===== config.mk =====
export PLATFORM = asap7
export DESIGN_NAME = mem_access_unit
export DESIGN_NICKNAME = d
export VERILOG_FILES = /design/src/rtl/mem_access_unit.sv
export SDC_FILE = /design/constraint.sdc
export NUM_CORES = 1
export LEC_CHECK = 0
export BUFFER_PORTS_ARGS = -buffer_cell BUFx2_ASAP7_75t_R
export CAP_MARGIN = 10
export CORE_UTILIZATION = 35
export CORNER = TC
export DETAILED_ROUTE_END_ITERATION = 8
export GPL_ROUTABILITY_DRIVEN = 1
export PLACE_DENSITY = 0.67
export SETUP_SLACK_MARGIN = 50.0
export SKIP_CTS_REPAIR_TIMING = 1
export SLEW_MARGIN = 20
export SYNTH_ARGS = -nofsm -noshare
export SYNTH_HDL_FRONTEND = slang
export SYNTH_SLANG_ARGS = --single-unit
export TNS_END_PERCENT = 50

===== constraint.sdc =====
# times in ps, capacitances in fF
create_clock -name clk -period 247 [get_ports clk]
set_input_delay 24.7 -clock clk [delete_from_list [all_inputs] [get_ports clk]]
set_output_delay 24.7 -clock clk [all_outputs]
set_load 0.5 [all_outputs]

===== src/rtl/mem_access_unit.sv =====
// mem_access_unit
//   Bridges the multicycle control FSM to the unified instruction/data memory.
//   FSM strobes (MemRead/MemWrite/IorD/IRWrite) become a req/ready transaction;
//   the FSM is held via stall until the access completes, times out, or is
//   rejected. The unit also owns the IR and MDR and decodes the IR fields.
//
// Ports
//   clk, reset          clock, synchronous active-low reset
//   MemRead, MemWrite   FSM access strobes
//   IorD                address select (0 = pc, 1 = alu_out)
//   IRWrite             load IR from the read data of this access
//   pc, alu_out         candidate addresses
//   wr_data             store data
//   mem_rdata/mem_ready memory response
//   mem_req/mem_we/mem_addr/mem_wdata   memory request
//   stall               freeze the FSM
//   ir, mdr             instruction / memory data registers
//   opcode..funct7      IR field slices
//   err_code            sticky error: 00 none, 01 timeout, 10 misaligned,
//                       11 read+write conflict
module mem_access_unit #(
  parameter int unsigned ADDR_W  = 32,
  parameter int unsigned DATA_W  = 32,
  parameter int unsigned TIMEOUT = 16
) (
  input  logic              clk,
  input  logic              reset,
  input  logic              MemRead,
  input  logic              MemWrite,
  input  logic              IorD,
  input  logic              IRWrite,
  input  logic [ADDR_W-1:0] pc,
  input  logic [ADDR_W-1:0] alu_out,
  input  logic [DATA_W-1:0] wr_data,
  input  logic [DATA_W-1:0] mem_rdata,
  input  logic              mem_ready,
  output logic              mem_req,
  output logic              mem_we,
  output logic [ADDR_W-1:0] mem_addr,
  output logic [DATA_W-1:0] mem_wdata,
  output logic              stall,
  output logic [DATA_W-1:0] ir,
  output logic [DATA_W-1:0] mdr,
  output logic [6:0]        opcode,
  output logic [4:0]        rd,
  output logic [2:0]        funct3,
  output logic [4:0]        rs1,
  output logic [4:0]        rs2,
  output logic [6:0]        funct7,
  output logic [1:0]        err_code
);

  localparam int unsigned CNT_W = (TIMEOUT > 1) ? $clog2(TIMEOUT) : 1;
  localparam logic [CNT_W-1:0] CNT_LAST = CNT_W'(TIMEOUT - 1);

  localparam logic [1:0] ERR_NONE     = 2'b00;
  localparam logic [1:0] ERR_TIMEOUT  = 2'b01;
  localparam logic [1:0] ERR_MISALIGN = 2'b10;
  localparam logic [1:0] ERR_CONFLICT = 2'b11;

  typedef enum logic [1:0] {
    IDLE,
    BUSY,
    DONE
  } state_t;

  state_t            state;
  state_t            state_nx;
  logic [CNT_W-1:0]  wait_cnt;
  logic              irw_flag;

  logic              start;
  logic [ADDR_W-1:0] sel_addr;
  logic              misaligned;
  logic              conflict;
  logic              timeout_hit;

  always_comb begin
    start       = (MemRead | MemWrite) && (state == IDLE);
    sel_addr    = IorD ? alu_out : pc;
    misaligned  = (sel_addr[1:0] != 2'b00);
    conflict    = MemRead & MemWrite;
    timeout_hit = (wait_cnt == CNT_LAST);
    // Combinational so the FSM freezes in the very cycle it issues a strobe.
    stall       = reset & (start | (state == BUSY));
  end

  always_comb begin
    state_nx = state;
    case (state)
      IDLE: begin
        if (start) begin
          if (misaligned || conflict) state_nx = DONE;
          else                        state_nx = BUSY;
        end
      end
      BUSY: begin
        if (mem_ready || timeout_hit) state_nx = DONE;
      end
      DONE:    state_nx = IDLE;
      default: state_nx = IDLE;
    endcase
  end

  always_ff @(posedge clk) begin
    if (!reset) begin
      state     <= IDLE;
      mem_req   <= 1'b0;
      mem_we    <= 1'b0;
      mem_addr  <= '0;
      mem_wdata <= '0;
      ir        <= '0;
      mdr       <= '0;
      err_code  <= ERR_NONE;
      wait_cnt  <= '0;
      irw_flag  <= 1'b0;
    end else begin
      state <= state_nx;
      case (state)
        IDLE: begin
          if (start) begin
            // Misalignment is checked ahead of the conflict; first error sticks.
            if (misaligned) begin
              if (err_code == ERR_NONE) err_code <= ERR_MISALIGN;
            end else if (conflict) begin
              if (err_code == ERR_NONE) err_code <= ERR_CONFLICT;
            end else begin
              mem_req   <= 1'b1;
              mem_we    <= MemWrite;
              mem_addr  <= sel_addr;
              mem_wdata <= wr_data;
              irw_flag  <= IRWrite;
              wait_cnt  <= '0;
            end
          end
        end
        BUSY: begin
          // Ready takes priority over a coincident timeout.
          if (mem_ready) begin
            mem_req <= 1'b0;
            if (!mem_we) begin
              mdr <= mem_rdata;
              if (irw_flag) ir <= mem_rdata;
            end
          end else if (timeout_hit) begin
            mem_req <= 1'b0;
            if (err_code == ERR_NONE) err_code <= ERR_TIMEOUT;
          end else begin
            wait_cnt <= wait_cnt + 1'b1;
          end
        end
        default: ;
      endcase
    end
  end

  always_comb begin
    opcode = ir[6:0];
    rd     = ir[11:7];
    funct3 = ir[14:12];
    rs1    = ir[19:15];
    rs2    = ir[24:20];
    funct7 = ir[31:25];
  end

endmodule


==> impl_metrics.csv <==
group,metric,value,unit
power,total_power,1.70,mW
place,placed_area,111,um^2
global_route,grt_start_max_net_pins,65,
timing,tns,-369,ps
critical_path,worst_ep_required_time,323,ps
power,p_sw,0.408,mW
power,vdd_ir_drop_max,4.70,mV
place,place_hpwl,1620,um
clock_tree,clk_latency,83,ps
cells_and_area,final_cell_mix,"370 x BUFx2, 140 x INVx1, 139 x DFFHQNx1",
clock_tree,cts.htree.levels,4,
route,via_per_inst,6.14,
power,powerDensity,12700,nW/um^2
die,num_rows,59,
cells_and_area,fillers,1235,
timing,fmax,3880,MHz
critical_path,worstSetupEndpointType,"flip-flop",
cells_and_area,antenna_cells,0,
outcome,status,"complete, but fails checks",
clock_tree,clockBufferDepth,2,
flow_run,maxCapViolations,0,
critical_path,path_max_fanout,5,
timing,relSlewSlack,0.695,
place,dp_slack,5.84,ps
power,seq_power_share,0.426,
timing,worst_pin_slew,97.5,ps
clock_tree,cts.sinks,139,
critical_path,reg2reg_to,"mem_wdata[24]",
place,gp_congestion,0.560,
cells_and_area,drive_gt1_frac,0.668,
power,p_leak,152,nW
route,routedWlPerCell,1.94,um
timing,setup_viol,86,
outcome,violations,"setup timing",
cells_and_area,mostFrequentLayoutCell,"BUFx2",
route,drt_wl_total,2450,um
cells_and_area,post-route-cell-area,133,um^2
die,core-area,255,um^2
synth,syn_nets,862,
synth,yosysWarnings,1,
power,share_comb_of_total_power,0.150,
die,initial_utilization,0.354,
clock_tree,cts.clk_slew.worst_paths,17,ps
critical_path,cp.arrival,334,ps
clock_tree,cts_buffers,17,
cells_and_area,fin_nets,1264,
hold_path,min_path_type,"primary input to flip-flop",
route,drt_iter0_drc,208,
clock_tree,cts_tree,"built",
critical_path,crit_type,"flip-flop to flip-flop",
die,design.portCount,300,
synth,syn_area,90.2,um^2
synth,syn_avg_cell_area,0.124,um^2
global_route,overflow,0,
synth,synth-seq-cells,139,
synth,seq_area_frac_synth,0.449,
place,port_buffers,299,
route,ant_nets,0,
route,via_count,7734,
global_route,grt_pass1_vias,6516,
timing,hold_ws,2.55,ps
die,die_height,18.1,um
clock_tree,cts_root_buffer,"BUFx4",
route,dr_wl_m3,1070,um
timing,finalClockSkew,5.68,ps
power,power.internal,1.29,mW
critical_path,crit_path_end,"mem_wdata[24]",
timing,hold_viol,0,
critical_path,r2r_setup_slack,-10,ps
route,wl_m2,932,um
route,wl_m4,360,um
route,top_layer_used,"M5",
die,die_area,326,um^2
critical_path,timing.rr.start,"state[0]",
timing,rsz0062_at_grt,"yes",
power,power.share.clock,0.424,
synth,syn_inst,727,
die,die_x,18.1,um
route,drc,0,
critical_path,r2r_cells,7,
timing,slew_viol_final,0,
power,switching_share,0.240,
cells_and_area,area_delta_synth_final,47.8,%
global_route,grt_pass1_wl,3260,um
critical_path,critPathLaunch,"state[0]",
route,firstDrtPassIters,6,
timing,finalCriticalPeriod,257,ps
timing,setup_slack,-10.5,ps
global_route,grt_usage,0.0772,
timing,finalCritPeriodShare,1.04,
synth,yosys.cell_types.count,29,
critical_path,start_kind,"flip-flop",
[sequential cells by signal, summed over array words and instances (netlist names)]
signal	count
wait_cnt	4
mem_addr	32
irw_flag	1
ir	32
state	2
mem_we	1
err_code	2
mem_req	1
mem_wdata	32
mdr	32
[per-layer routing]
layer	global-route usage	up-vias
M1	-	3106
M2	0.182	3952
M3	0.122	555
M4	0.0554	121
M5	0.0269	0
M6	0	0
M7	0	-
[cells by family (layout without fill, tap and decap cells)]
| group | Yosys count | after routing | share of synthesized area |
|---|---|---|---|
| flip-flops | 139 | 139 | 0.449 |
| AND/OR/NAND/NOR | 188 | 189 | 0.186 |
| XOR/XNOR | 1 | 1 | 0.00194 |
| buffers and inverters | 226 | 640 | 0.147 |
| AO/OA/AOI/OAI | 173 | 173 | 0.216 |
[worst min path at each step]
stage,to,slack [ps],from,cells past startpoint
6_report,wait_cnt[1],3,reset,4
3_3_place_gp,err_code[1],56,err_code[1],1
3_5_place_dp,err_code[1],56,err_code[1],1
4_1_cts,irw_flag,-30,IRWrite,2
5_1_grt,wait_cnt[1],1,reset,4
2_1_floorplan,ir[18],44,mem_rdata[18],1
[worst max-delay path, cell delays in order, from the launching register on]
cell      delay [ps]
DFFHQNx1          61
BUFx3             24
AND3x2            37
NAND2x2           23
BUFx3             28
BUFx6f            18
OR2x2             22
OA211x2           35
[power groups by stage]
stage / combinational (mW) / sequential (mW) / clock [mW]
global placement: 0.205 / 0.745 / 0
CTS: 0.206 / 0.724 / 0.725
detailed placement: 0.205 / 0.745 / 0
floorplan: 0.126 / 0.744 / 0
finish: 0.254 / 0.724 / 0.720
global route: 0.268 / 0.724 / 0.747
[cell usage after synthesis, drive strengths merged]
| cell type | instances | area [um^2] |
|---|---|---|
| INV | 144 | 6.31 |
| DFFHQN | 139 | 40.5 |
| OA211 | 129 | 15.0 |
| BUF | 82 | 6.97 |
| NAND2 | 70 | 6.18 |
| OR2 | 64 | 5.60 |
| AND2 | 35 | 3.06 |
| AO21 | 33 | 2.89 |
| AND3 | 6 | 0.525 |
| OAI21 | 3 | 0.350 |
| OR3 | 3 | 0.262 |
| OR4 | 3 | 0.306 |
| AND4 | 2 | 0.219 |
| AO32 | 2 | 0.233 |
| AOI211 | 2 | 0.350 |
| NAND3 | 2 | 0.321 |
| NOR2 | 2 | 0.175 |
| AO221 | 1 | 0.146 |
| OA21 | 1 | 0.102 |
| OA31 | 1 | 0.219 |
| OAI22 | 1 | 0.146 |
| OR5 | 1 | 0.117 |
| XOR2 | 1 | 0.175 |
[final cells by class]
cell class | count | area (um^2) | share of cell area
Clock inverter | 9 | 1.06 | 0.00798
Sequential cell | 139 | 40.5 | 0.304
Inverter | 144 | 6.39 | 0.0479
Multi-Input combinational cell | 363 | 38.4 | 0.288
Timing Repair Buffer | 464 | 38.7 | 0.290
Clock buffer | 23 | 4.80 | 0.0360
Tap cell | 118 | 3.44 | 0.0258
[stage by stage]
| stage | cells | utilization |
|---|---|---|
| CTS | 1120 | 0.461 |
| floorplan | 727 | - |
| global route | 1260 | 0.524 |
| global placement | 1088 | 0.438 |
| finish | 1260 | 0.524 |
| detailed placement | 1088 | 0.438 |
Power figures use the tool's default switching activity.
